## src/rtl/iter_shifter_pkg.sv

```systemverilog
// Shared shifter constants: operation codes as seen by the decoder and the
// sequencer state encodings of iter_shifter.
package iter_shifter_pkg;

    typedef enum logic [1:0] {
        SHOP_SLL  = 2'b00,
        SHOP_SRL  = 2'b01,
        SHOP_ROTR = 2'b10,
        SHOP_SRA  = 2'b11
    } shop_t;

    typedef enum logic [1:0] {
        SHST_IDLE  = 2'b00,
        SHST_SHIFT = 2'b01,
        SHST_DONE  = 2'b10
    } shst_t;

    // Width of the per-cycle shift amount, wide enough to hold 0..step.
    function automatic int step_k_w(input int step);
        return $clog2(step) + 1;
    endfunction

endpackage

```

## src/rtl/iter_shifter_shift_step.sv

```systemverilog
// One combinational shift/rotate step of 0..STEP bit positions on the
// accumulator of iter_shifter.
module shift_step
    import iter_shifter_pkg::*;
#(
    parameter int WIDTH = 32,
    parameter int STEP  = 4,
    parameter int KW    = $clog2(STEP) + 1
) (
    input  logic [WIDTH-1:0] acc,
    input  logic [1:0]       op,
    input  logic [KW-1:0]    k,
    output logic [WIDTH-1:0] res
);

    logic signed [WIDTH-1:0] acc_s;
    logic        [31:0]      amt;

    assign acc_s = $signed(acc);
    assign amt   = 32'(k);

    // A rotate by zero shifts the wrap-around term by WIDTH, which yields zero.
    always_comb begin
        res = acc;
        case (op)
            SHOP_SLL:  res = acc << amt;
            SHOP_SRL:  res = acc >> amt;
            SHOP_SRA:  res = acc_s >>> amt;
            SHOP_ROTR: res = (acc >> amt) | (acc << (32'(WIDTH) - amt));
            default:   res = acc;
        endcase
    end

endmodule

```

## src/rtl/iter_shifter.sv

```systemverilog
// Multi-cycle shift/rotate unit: moves up to STEP bit positions per clock and
// signals completion with a one-cycle done pulse.
module iter_shifter
    import iter_shifter_pkg::*;
#(
    parameter  int WIDTH   = 32,
    parameter  int STEP    = 4,
    localparam int SHAMT_W = $clog2(WIDTH),
    localparam int KW      = $clog2(STEP) + 1
) (
    input  logic               clk,
    input  logic               reset,
    input  logic               start,
    input  logic [1:0]         op,
    input  logic [WIDTH-1:0]   operand,
    input  logic [SHAMT_W-1:0] shamt,
    output logic               busy,
    output logic               done,
    output logic [WIDTH-1:0]   result
);

    shst_t              state;
    logic [1:0]         op_q;
    logic [WIDTH-1:0]   acc;
    logic [SHAMT_W-1:0] rem;

    logic [KW-1:0]      k;
    logic [SHAMT_W-1:0] rem_next;
    logic [WIDTH-1:0]   acc_next;
    logic               accept;

    // k = min(rem, STEP); rem never reaches WIDTH so STEP == WIDTH is safe.
    always_comb begin
        k = KW'(rem);
        if (32'(rem) >= 32'(STEP)) begin
            k = KW'(STEP);
        end
        rem_next = rem - SHAMT_W'(k);
    end

    assign accept = start && (state == SHST_IDLE || state == SHST_DONE);

    shift_step #(
        .WIDTH (WIDTH),
        .STEP  (STEP),
        .KW    (KW)
    ) u_step (
        .acc   (acc),
        .op    (op_q),
        .k     (k),
        .res   (acc_next)
    );

    always_ff @(posedge clk) begin
        if (reset) begin
            state <= SHST_IDLE;
            busy  <= 1'b0;
            done  <= 1'b0;
            op_q  <= 2'b00;
            acc   <= '0;
            rem   <= '0;
        end else begin
            case (state)
                SHST_IDLE, SHST_DONE: begin
                    if (accept) begin
                        op_q <= op;
                        acc  <= operand;
                        rem  <= shamt;
                        if (shamt == '0) begin
                            state <= SHST_DONE;
                            busy  <= 1'b0;
                            done  <= 1'b1;
                        end else begin
                            state <= SHST_SHIFT;
                            busy  <= 1'b1;
                            done  <= 1'b0;
                        end
                    end else begin
                        state <= SHST_IDLE;
                        busy  <= 1'b0;
                        done  <= 1'b0;
                    end
                end
                SHST_SHIFT: begin
                    acc <= acc_next;
                    rem <= rem_next;
                    if (rem_next == '0) begin
                        state <= SHST_DONE;
                        busy  <= 1'b0;
                        done  <= 1'b1;
                    end
                end
                default: begin
                    state <= SHST_IDLE;
                    busy  <= 1'b0;
                    done  <= 1'b0;
                end
            endcase
        end
    end

    assign result = acc;

endmodule

```

## config.mk

```make
export PLATFORM = asap7
export DESIGN_NAME = iter_shifter
export DESIGN_NICKNAME = d
export VERILOG_FILES = /design/src/rtl/iter_shifter_pkg.sv /design/src/rtl/iter_shifter_shift_step.sv /design/src/rtl/iter_shifter.sv
export SDC_FILE = /design/constraint.sdc
export NUM_CORES = 1
export LEC_CHECK = 0
export BUFFER_PORTS_ARGS = -buffer_cell BUFx2_ASAP7_75t_R
export CAP_MARGIN = 10
export CELL_PAD_IN_SITES_DETAIL_PLACEMENT = 1
export CELL_PAD_IN_SITES_GLOBAL_PLACEMENT = 2
export CORE_MARGIN = 1.2
export CORE_UTILIZATION = 41
export CORNER = TC
export DETAILED_ROUTE_END_ITERATION = 10
export GPL_TIMING_DRIVEN = 0
export PLACE_DENSITY_LB_ADDON = 0.2
export RECOVER_POWER = 25
export SYNTH_ARGS = -nofsm -noshare
export SYNTH_HDL_FRONTEND = slang
export SYNTH_HIERARCHICAL = 1
export SYNTH_MINIMUM_KEEP_SIZE = 0
export SYNTH_SLANG_ARGS = --single-unit
```

## constraint.sdc

```tcl
# times in ps, capacitances in fF
create_clock -name clk -period 890 [get_ports clk]
set_clock_uncertainty 5 [all_clocks]
set_input_delay 44.5 -clock clk [delete_from_list [all_inputs] [get_ports clk]]
set_output_delay 44.5 -clock clk [all_outputs]
set_load 5 [all_outputs]
```

Yosys cells after proc, flatten, opt, wreduce, memory -nomap -nowiden
Cells that the tools add are included.

Flip-flop bits (word level): 43. Logic and storage cells: 49. Output and inout bits: 34. Input bits: 42.

Add/subtract/negate cells: 2. Reduce and logical (&&, ||, !) cells: 10. Equality and inequality tests: 7. $lt $le $gt $ge: 1. Bitwise operators: 1. Muxes and demuxes: 18. Shift operators: 4.

Operator list (count): $pmux 32 s4 (1); $pmux 32 s2 (1); $mux 32 (1); $or 32x32->32 (1); $shl 32x3->32 (1); $shl 32x32->32 (1); $shr 32x3->32 (1); $sshr 32x3->32 (1); $logic_not 5->1 (2); $pmux 5 s2 (1); $sub 6x3->7 const A (1); $eq 2x2->1 const B (3); $mux 1 (6); $mux 2 (3); $ge 5x3->1 const B (1); $mux 5 (1); $sub 5x3->5 (1); $eq 2x1->1 const B (2); $logic_not 2->1 (2); $ne 2x2->1 const B (2); $pmux 1 s2 (2); $pmux 2 s2 (1); $reduce_and 2->1 (2); $mux 3 (1); 4 further kinds (4).

Depth between registers and ports, before layout
Gate-level depths: netlist of run 1.

Word-level depth: 7. Mapped depth: 12. Depth with buffers taken out: 9.

Cells and area by module
Netlist of run 1, hierarchy kept.

Modules (own cells, without submodules): shift_step (area each 44.469 um^2, times used 1, sequential area each 0.000 um^2, cells each 445); iter_shifter (area each 36.392 um^2, times used 1, sequential area each 11.956 um^2, cells each 274).

Worst setup path before layout of run 1
No wires, ideal clock.

Path kind: register to register. Start point: register rem[4]. End point: register acc[20], in the netlist result[20]. Arrival time: 366.0 ps. Period minus slack after synthesis: 390.8 ps. Setup time: 19.7 ps. Data required time: 865.3 ps. Stages on the path, launching flop included: 12. Buffers on the path: 3. Setup slack: 499.2 ps. Cells stage by stage: DFFHQNx1 NAND3x2 NOR2x1 BUFx3 BUFx6f BUFx2 AOI21x1 AOI211x1 OR3x1 OAI21x1 AND3x1 OA31x2.

Longest elaborated chain between the ends: 7. Elaborated cells on any way between the ends: 10. Those cells by class: 1 x add/sub; 1 x order compare; 4 x shift; 3 x mux; 1 x bitwise.

Ends and longest elaborated chain: from (decl) (line iter_shifter.sv:25) `logic [SHAMT_W-1:0] rem;`; from (signal assigned) (line iter_shifter.sv:68) `rem <= shamt;`; from (signal assigned) (line iter_shifter.sv:86) `rem <= rem_next;`; $ge 5x3->1 * (line iter_shifter.sv:35) `if (32'(rem) >= 32'(STEP)) begin`; $mux 3 * (line iter_shifter.sv:35); net k[2] (line iter_shifter.sv:27) `logic [KW-1:0] k;`; $sub 6x3->7 (line iter_shifter_shift_step.sv:29) `SHOP_ROTR: res = (acc >> amt) | (acc << (32'(WIDTH) - amt));`; $shl 32x32->32 (line iter_shifter_shift_step.sv:29); $or 32x32->32 (line iter_shifter_shift_step.sv:29); $pmux 32 s4 * (line iter_shifter_shift_step.sv:25) `case (op)`; net acc_next[20] (line iter_shifter.sv:29) `logic [WIDTH-1:0] acc_next;`; $pmux 32 s2 * (line iter_shifter.sv:63) `case (state)`; to (signal assigned) (line iter_shifter.sv:67) `acc <= operand;`; to (signal assigned) (line iter_shifter.sv:85) `acc <= acc_next;`; to (decl) (line iter_shifter.sv:24) `logic [WIDTH-1:0] acc;`.

The timed path passes the listed nets; every way through them passes the cells marked *. A chain may end at the register's enable or synchronous reset.

Worst setup path after layout of run 1
Start point: register rem[4]. End point: register acc[16], in the netlist result[16].

The elaborated chain is that of the path after synthesis.

==> results of run 1 <==
## per-stage QoR
step / hold slack, ps / cells / setup WS (ps) / util, % / instance area, sq um
finish: 13.5 / 907 / 420 / 46.7 / 90.0
global route: 12.2 / 907 / 406 / 46.7 / 90.0
CTS: 14.4 / 907 / 445 / 46.9 / 90.3
detailed placement: 68.9 / 896 / 448 / 46.4 / 89.3
global placement: 68.1 / 896 / 450 / 46.4 / 89.3
floorplan: 49.9 / 719 / 499 / - / 80.9
## cell families after synthesis
| group | count (synthesis) |
|---|---|
| AND/OR/NAND/NOR | 171 |
| flip-flops | 41 |
| AO/OA/AOI/OAI | 362 |
| buffers and inverters | 145 |
## synth_stat cells (all sizes together)
cell type,number,share of area [%]
AND5,1,0.14
OA22,2,0.36
AO221,8,1.4
AOI21,19,2.7
AND4,2,0.25
AO21,55,6.0
BUF,77,7.6
OA21,99,12
OR3,26,2.8
OA31,32,8.7
INV,68,3.8
AO32,5,0.72
NOR2,16,1.7
AOI221,1,0.25
AND3,49,5.3
NAND3,1,0.36
NAND2,25,2.8
OR4,1,0.13
OAI22,3,0.54
AO211,1,0.29
AO22,2,0.32
OAI21,17,2.5
NOR3,2,0.40
DFFHQN,41,15
OR2,29,3.1
AND2,18,2.0
OA211,98,14
AOI211,19,4.1
OR5,1,0.14
AO222,1,0.22
## registers in the layout, summed over array words and instances (netlist names)
| register | count |
|---|---|
| done | 1 |
| rem | 5 |
| busy | 1 |
| op_q | 2 |
| result | 32 |
## layout make-up
type	instances	share of cell area [%]
multi-input cells	533	66.2
clock buffers	5	0.567
repair buffers	78	6.32
flip-flops and latches	41	13.3
well taps	102	3.31
inverters	68	3.39
plain buffers	77	6.64
clock inverters	3	0.292
## power groups by stage
stage | combinational (mW) | sequential [mW] | clock [mW]
4_1_cts | 0.184 | 0.0637 | 0.0354
3_3_place_gp | 0.182 | 0.0660 | 0
3_5_place_dp | 0.183 | 0.0660 | 0
2_1_floorplan | 0.150 | 0.0658 | 0
6_report | 0.186 | 0.0636 | 0.0348
5_1_grt | 0.191 | 0.0638 | 0.0368
## worst reg2reg max path, delay by kind of cell (launching register included)
family / cells / stage delay [ps]
buf+inv: 4 / 153
compound gates: 2 / 61
simple gates: 5 / 164
flops: 1 / 75
## metal layers
metal	global-route usage [%]	share of wire (%)	vias up
M1	-	-	2821
M2	29.1	36	4302
M3	27.9	49	650
M4	2.97	11	107
M5	3.03	3.4	4
M6	0	0.067	2
M7	0	0	-
## worst max-delay path by stage
stage                            end  depth (start not counted)
after floorplan           result[20]                         11
after global placement    result[10]                         11
after detailed placement  result[10]                         11
after CTS                 result[16]                         11
after global routing      result[10]                         11
final                     result[16]                         11
==> results.yml, run 1 <==
clocking:
  tritoncts: "done"
  cts.path.max_buffers: 2
  htreeDepth: 2
  post_cts_repair_resize_count: 0
  postCtsSetupBuffers: 0
  cts-root-buf: "BUFx4"
  cts.reportedPaths.clkPinSlew_ps: 32
  number_of_hold_repair_buffers_added_at_the_cts_stage: 3
  cts_sink_cnt: 41
  clock_latency_ps: 63
  cts_buffers: 5
critical_path:
  cp_slowest_cell: "DFFHQNx1"
  path_common_cell: "BUFx2"
  cp.required_ps: 935
  classification_of_the_worst_setup_path: "reg2reg"
  worst-r2r-cell-count: 11
  timing.critical_path.cells: "NAND3x1, NOR2x1, INVx1, BUFx2, BUFx2, BUFx3, AOI211x1, OR3x1, NAND2x1, AND3x1, OA31x2"
  worst-endpoint-arrival_ps: 516
  cp_num_buf_inv: 4
  setup.worst_path.start_class: "flop"
  worst_path_dominant_cell_family: "simple AND/OR/NAND/NOR gates"
  path_max_fanout: 10
  critical-path-max-stage-delay_ps: 75
  reg2reg_slack_ps: 420
  critical_path.reg2reg.endpoint: "result[16]"
  cp-startpoint: "rem[4]"
  crit-reg2reg-launch: "rem[4]"
  endpoint_kind: "flop"
logic_synthesis:
  synth_compound_area_share_pct: 54.7
  synthAdderAreaFrac_pct: 0
  ys_types: 37
  syn_avg_cell_area_sq_um: 0.112
  post_synth_and_or_nand_nor_area_fraction_pct: 19.2
  postSynthCellCount: 719
  dominant_combinational_cell_family_by_area_after_synthesis: "compound AO/OA/AOI/OAI gates"
  synth_sequential_area_ratio_pct: 14.8
  syn_warnings: 33
  syn-cell-area_sq_um: 80.9
  synth_seq_cells: 41
  syn-num-nets: 761
  synthXorXnorAreaFrac_pct: 0
final_layout:
  layout.cells.most_common: "BUFx2"
  post_route_cells_drive_above_1_share_pct: 55.3
  antenna-diode-count: 0
  area_used_by_multi_input_combinational_logic_sq_um: 59.6
  layout_common_cells: "BUFx2 (140), OA21x2 (99), OA211x2 (98), INVx1 (66), AO21x1 (55)"
  register_area_sq_um: 12.0
  nNetsFinal: 846
  filler_instances: 1425
  area.growth.synth_to_final_pct: 11.3
grt:
  grt_max_degree: 15
  grt_pass1_wl_mm: 4.27
  grtUsageTotal_pct: 13.1
  first_global_vias: 7199
  globalRouteOverflowTotal: 0
pwr:
  vdd_drop_max_mv: 0.821
  pwr-share-clk_pct: 12.2
  power.share.combinational_pct: 65.4
  internal-power_uw: 156
  power.density_cell_area_nw_per_um2: 3160
  static-leakage-power_nw: 78.8
  swShare_pct: 45.0
  power.net_switching_uw: 128
  power_uw: 284
  share_seq_of_total_power_pct: 22.4
drt:
  drt_drc_violations_left: 0
  total_wire_length_after_detailed_routing_mm: 2.97
  wire_per_inst_um: 3.27
  routed_length_on_m2_mm: 1.08
  routed_length_on_m3_mm: 1.45
  antenna_viol_nets_final: 0
  m4_length_um: 331
  first_iter_violations: 184
  dr_vias: 7886
  drt_pass1_iterations: 4
  via_density_per_instance: 8.69
hold_path:
  hold_path.startpoint: "shamt[0]"
  worstHoldPathType: "in2reg"
  worst_hold_path.num_cells: 3
  timing.hold.worst_endpoint: "rem[0]"
floorplanning:
  top_level_ports: 76
  fp.dieArea_sq_um: 270
  floorplan.core_area_sq_um: 193
  die_width_um: 16.4
  std_cell_rows: 51
  initial_utilization_pct: 42.0
  die-height_um: 16.4
placed_design:
  numPortBuffers: 75
  place.gp.congestion: 0.693
  place.detailed.hpwl_mm: 2.23
timing:
  tightest_slew_ps: 86.5
  maxClockFrequency_mhz: 2130
  slew_headroom_pct: 73.0
  period_utilization_post_route_pct: 52.9
  unrepaired_setup_endpoints_after_global_routing: "false"
  report.final.slew_viol_count: 0
  setup_tns_ps: 0
  min_period_ps: 470
  setup_violations: 0
  total_count_of_hold_check_failures_in_the_final_report: 0
flow_run:
  timing.max_cap.violations: 0
outcome:
  outcome: "complete, no violations"
(Power assumes the default switching activity.)
==> inputs of run 2 (changes only) <==
- ABC_AREA: unset -> 1
- CORE_UTILIZATION: 41 -> 37
- clock period: 890 -> 460 ps (I/O delays scaled with it)
==> results.yml, run 2 <==
timing:
  setup_violations: 0
  period_utilization_post_route_pct: 93.6
  tightest_slew_ps: 89.7
  setup_tns_ps: 0
  report.final.slew_viol_count: 0
  slew_headroom_pct: 72.0
  unrepaired_setup_endpoints_after_global_routing: "false"
  min_period_ps: 430
  fin_worst_hold_slack_ps: 3.89
  total_count_of_hold_check_failures_in_the_final_report: 0
  maxClockFrequency_mhz: 2320
clocking:
  postCtsSetupBuffers: 0
  cts-root-buf: "BUFx4"
  htreeDepth: 2
  cts.path.max_buffers: 2
  tritoncts: "done"
  cts_sink_cnt: 41
  cts_buffers: 5
  clock_latency_ps: 60
  cts.reportedPaths.clkPinSlew_ps: 29
drt:
  first_iter_violations: 89
  routed_length_on_m2_mm: 1.06
  total_wire_length_after_detailed_routing_mm: 2.54
  wire_per_inst_um: 2.52
  antenna_viol_nets_final: 0
  routed_length_on_m3_mm: 1.26
  drt_pass1_iterations: 6
  drt_drc_violations_left: 0
  m4_length_um: 166
  dr_vias: 7068
  via_density_per_instance: 7.03
hold_path:
  worstHoldPathType: "in2reg"
logic_synthesis:
  syn-cell-area_sq_um: 80.2
  synth_seq_cells: 41
  ys_types: 29
  synth_top_cell_by_area: "DFFHQNx1"
  top_post_synthesis_cells_by_area: "DFFHQNx1 (15%), AOI21x1 (14%), AOI22x1 (12%), NAND2x1 (8.0%), INVx1 (7.3%)"
  postSynthCellCount: 773
  synth_flop_cell: "DFFHQNx1"
  yosysTopAreaCellShare_pct: 14.9
  synth_most_common_cell: "INVx1"
  syn_avg_cell_area_sq_um: 0.104
  syn_warnings: 33
  most_common_library_cells_after_synthesis: "INVx1 (133), AOI21x1 (97), NAND2x1 (73)"
  synth_sequential_area_ratio_pct: 14.9
  syn-num-nets: 815
  synthArstFlopShare_pct: 0
flow_run:
  timing.max_cap.violations: 0
pwr:
  share_seq_of_total_power_pct: 23.1
  pwr-share-clk_pct: 15.1
  internal-power_uw: 299
  power_uw: 576
  power.density_cell_area_nw_per_um2: 6190
  power.share.combinational_pct: 61.8
  static-leakage-power_nw: 83.4
  swShare_pct: 48.0
  vdd_drop_max_mv: 1.51
  power.net_switching_uw: 277
final_layout:
  largest_register_ff_count: 32
  filler_instances: 1581
  nNetsFinal: 941
  layout.cells.non_filler: 1006
  post_route_cells_drive_above_1_share_pct: 35.1
  antenna-diode-count: 0
  fin_util_pct: 44.4
  layout_common_cells: "BUFx2 (139), INVx1 (134), AOI21x1 (97), NAND2x1 (73), AOI22x1 (66)"
  layout.cells.most_common: "BUFx2"
  area.growth.synth_to_final_pct: 16.0
outcome:
  outcome: "complete, no violations"
grt:
  grtUsageTotal_pct: 10.3
  globalRouteOverflowTotal: 0
  grt_pass1_wl_mm: 3.87
  first_global_vias: 6927
  grt_max_degree: 15
floorplanning:
  die-height_um: 17.1
  initial_utilization_pct: 38.3
  die_width_um: 17.1
  floorplan.core_area_sq_um: 209
  top_level_ports: 76
  std_cell_rows: 53
  fp.dieArea_sq_um: 293
critical_path:
  setup.worst_path.start_class: "flop"
  worst-endpoint-arrival_ps: 475
  critical-path-max-stage-delay_ps: 71
  cp.required_ps: 504
  path_common_cell: "NOR2x1"
  endpoint_kind: "flop"
  classification_of_the_worst_setup_path: "reg2reg"
  cp_slowest_cell: "DFFHQNx1"
  path_max_fanout: 10
  timing.critical_path.cells: "NAND2x1, NOR2x1, AND2x2, INVx2, BUFx3, OAI21x1, AOI21x1, NOR2x1, AOI21x1, NOR2x1, OAI21x1, INVx1, AOI22x1, OA21x2"
  worst_path_dominant_cell_family: "simple AND/OR/NAND/NOR gates"
  cp_num_buf_inv: 3
placed_design:
  place.gp.congestion: 0.588
  numPortBuffers: 75
  placed_cells_incl_taps: 954
  place.detailed.hpwl_mm: 1.95
run 2: changes by cell type in the layout (fill, tap and decap cells not counted), moves of 32 or more:
cell     change
NAND2x1     +48
INVx1       +68
OA211x2     -96
AND2x2      +40
AND3x1      -47
AOI22x1     +66
NOR2x1      +46
AOI21x1     +78
OA21x2      -43
OA31x2      -32
run 2: final timing paths:
check | cells after the start | slack, ps | to | startpoint
worst min register to register | 2 | 63 | result[13] | result[13]
worst min-delay path | 4 | 4 | done | shamt[3]
worst max-delay path | 14 | 30 | result[25] | rem[3]
worst max register to register | 14 | 30 | result[25] | rem[3]
run 2: final cells by class:
| cell class | instances | area, sq um | area share (%) |
|---|---|---|---|
| Timing Repair Buffer | 119 | 8.68 | 9.32 |
| Multi-Input combinational cell | 540 | 57.3 | 61.5 |
| Clock inverter | 2 | 0.175 | 0.188 |
| Sequential cell | 41 | 12.0 | 12.8 |
| Buffer | 50 | 4.64 | 4.98 |
| Tap cell | 106 | 3.09 | 3.32 |
| Clock buffer | 6 | 0.948 | 1.02 |
| Inverter | 142 | 6.34 | 6.81 |
run 2: routing by layer:
| metal | global-route usage, % | part of all wire (%) | vias up |
|---|---|---|---|
| M3 | 21.6 | 49 | 332 |
| M7 | 0 | 0 | - |
| M6 | 0 | 0 | 0 |
| M4 | 2.16 | 6.5 | 54 |
| M5 | 1.65 | 2.2 | 0 |
| M1 | - | - | 2785 |
| M2 | 24.2 | 42 | 3897 |
run 2: kinds of logic (layout without fill, tap and decap cells):
group	count (synthesis)	in the layout	synth area share (%)
AO/OA/AOI/OAI	315	315	45.4
AND/OR/NAND/NOR	223	223	25.5
buffers and inverters	192	319	13.7
flip-flops	41	41	14.9
XOR/XNOR	2	2	0.400
run 2: what timing repair did:
item / 4_1_cts / 5_1_grt
resized for setup: 0 / 0
hold buffers: 44 / 0
endpoints found under the hold margin: 41 / 0
run 2: metrics by stage:
stage / area, sq um / worst slack [ps]
3_3_place_gp: 88.8 / 39.3
6_report: 93.1 / 29.6
5_1_grt: 93.1 / 7.25
2_1_floorplan: 80.2 / 85.3
4_1_cts: 93.1 / 28.7
3_5_place_dp: 88.8 / 33.1
run 2: power by group through the flow:
stage	Sequential [mW]	Combinational, mW	Clock (mW)
2_1_floorplan	0.136	0.290	0
3_3_place_gp	0.137	0.347	0
3_5_place_dp	0.138	0.348	0
4_1_cts	0.133	0.356	0.0899
5_1_grt	0.134	0.373	0.0932
6_report	0.133	0.356	0.0872
run 2: worst register-to-register path, delay by kind of cell, from the launching register on:
family	cells	stage delay (ps)
simple gates	5	138
flops	1	71
compound gates	6	130
buf+inv	3	76
==> inputs of run 3 (changes only) <==
- CORE_UTILIZATION: 37 -> 33
- clock period: 460 -> 359 ps (I/O delays scaled with it)
==> results.yml, run 3 (synthesis gave the netlist of run 2 again) <==
outcome:
  outcome: "complete, but fails checks"
  violations_in_the_final_reports: "negative setup slack"
critical_path:
  critical-path-max-stage-delay_ps: 66
  worst_path_dominant_cell_family: "simple AND/OR/NAND/NOR gates"
  timing.critical_path.cells: "NAND2x2, NOR2x2, AND2x6, BUFx12f, NOR2x2, XOR2x2, OR3x1, AOI21x1, NOR2x1, OAI21x1, INVx1, AOI22x1, OA21x2"
  setup.worst_path.start_class: "flop"
  classification_of_the_worst_setup_path: "reg2reg"
  worst-endpoint-arrival_ps: 417
  cp_slowest_cell: "DFFHQNx1"
  endpoint_kind: "flop"
  cp_num_buf_inv: 2
  cp.required_ps: 406
  path_max_fanout: 7
  path_common_cell: "NOR2x2"
drt:
  antenna_viol_nets_final: 0
  via_density_per_instance: 7.03
  first_iter_violations: 68
  total_wire_length_after_detailed_routing_mm: 2.74
  drt_drc_violations_left: 0
  drt_pass1_iterations: 4
  wire_per_inst_um: 2.59
  dr_vias: 7418
pwr:
  vdd_drop_max_mv: 2.26
  power_uw: 781
  power.net_switching_uw: 373
  pwr-share-clk_pct: 14.9
  share_seq_of_total_power_pct: 21.7
  power.share.combinational_pct: 63.4
  static-leakage-power_nw: 97.1
  swShare_pct: 47.8
  power.density_cell_area_nw_per_um2: 7810
  internal-power_uw: 407
timing:
  maxClockFrequency_mhz: 2710
  period_utilization_post_route_pct: 103
  tightest_slew_ps: 91.1
  slew_headroom_pct: 71.5
  unrepaired_setup_endpoints_after_global_routing: "true"
  layout_setup_ws_ps: -10.3
  report.final.slew_viol_count: 0
  min_period_ps: 369
  setup_violations: 29
  total_count_of_hold_check_failures_in_the_final_report: 0
  fin_worst_hold_slack_ps: 2.60
clocking:
  cts.path.max_buffers: 2
  tritoncts: "done"
  htreeDepth: 2
  cts-root-buf: "BUFx4"
  clock_latency_ps: 62
  cts_buffers: 5
  cts.reportedPaths.clkPinSlew_ps: 32
  cts_sink_cnt: 41
final_layout:
  layout_cell_area_excl_fill_sq_um: 100
  layout_common_cells: "BUFx2 (136), INVx1 (129), AOI21x1 (97), NAND2x1 (69), AOI22x1 (66)"
  antenna-diode-count: 0
  area.growth.synth_to_final_pct: 24.6
  nNetsFinal: 982
  post_route_cells_drive_above_1_share_pct: 40.0
  largest_register_ff_count: 32
  layout.cells.non_filler: 1055
  layout.cells.most_common: "BUFx2"
placed_design:
  placed_cells_incl_taps: 962
  dpl_cell_area_sq_um: 89.6
  place.gp.congestion: 0.580
  place.detailed.hpwl_mm: 2.03
  numPortBuffers: 75
  pre_cts_slack_ps: -53.7
floorplanning:
  fp.dieArea_sq_um: 324
  std_cell_rows: 57
  die_width_um: 18.0
  die-height_um: 18.0
  floorplan.core_area_sq_um: 239
  top_level_ports: 76
  initial_utilization_pct: 33.6
grt:
  grt_pass1_wl_mm: 4.05
  grtUsageTotal_pct: 10.1
  globalRouteOverflowTotal: 0
  first_global_vias: 7272
  grt_max_degree: 15
hold_path:
  worstHoldPathType: "in2reg"
flow_run:
  timing.max_cap.violations: 0
[run 3: changes by cell type in the layout (fill, tap and decap cells not counted), moves of 5 or more]
cell and delta:
AND2x2 -9, AND2x4 +8, BUFx12f +6, BUFx3 +28, BUFx6f +8, INVx1 -5, NOR2x1 -8, NOR2x2 +8
[run 3: final cells by class]
type                    instances  area, sq um
well taps                     114         3.32
multi-input cells             540         58.5
clock inverters                 2        0.175
plain buffers                  50         5.86
inverters                     142         6.52
flip-flops and latches         41         12.0
repair buffers                160         12.6
fillers                      1683          139
clock buffers                   6        0.948
[run 3: worst paths after layout]
path / start / to / slack [ps] / depth (start not counted)
hold / removal: operand[31] / result[31] / 3 / 5
setup reg to reg: rem[4] / result[29] / -10 / 13
setup / recovery: rem[4] / result[29] / -10 / 13
hold reg to reg: result[24] / result[24] / 63 / 2
[run 3: metrics by stage]
stage | utilization (%) | setup TNS [ps]
5_1_grt | 41.9 | -505
2_1_floorplan | - | -59.8
4_1_cts | 41.6 | -72.0
3_3_place_gp | 37.6 | -1248
3_5_place_dp | 37.6 | -1356
6_report | 41.9 | -120
[run 3: what timing repair did]
action | in CTS | in global routing
hold buffers | 51 | 0
hold endpoints to repair | 41 | 0
setup buffers | 28 | 3
setup endpoints to repair | 32 | 32
gates cloned | 2 | 1
gates resized for setup | 47 | 13
pin swaps | 33 | 25
[run 3: tightest hold or removal path: stages]
cell,delay [ps]
BUFx2,15
BUFx2,17
INVx1,8
AOI22x1,8
OA21x2,23
[run 3: power groups by stage]
stage          registers [mW]  clock network (mW)  logic (mW)
2_1_floorplan           0.175                   0       0.373
3_3_place_gp            0.176                   0       0.449
3_5_place_dp            0.176                   0       0.451
4_1_cts                 0.170               0.118       0.488
5_1_grt                 0.171               0.122       0.515
6_report                0.170               0.116       0.495
[run 3: metal layers]
layer  global-route usage, %  up-vias  routed length (um)
M1                         -     2867                   -
M2                      23.5     4132                1140
M3                      21.4      362                1370
M4                      1.94       57                 171
M5                      1.65        0                  56
M6                         0        0                   0
M7                         0        -                   0
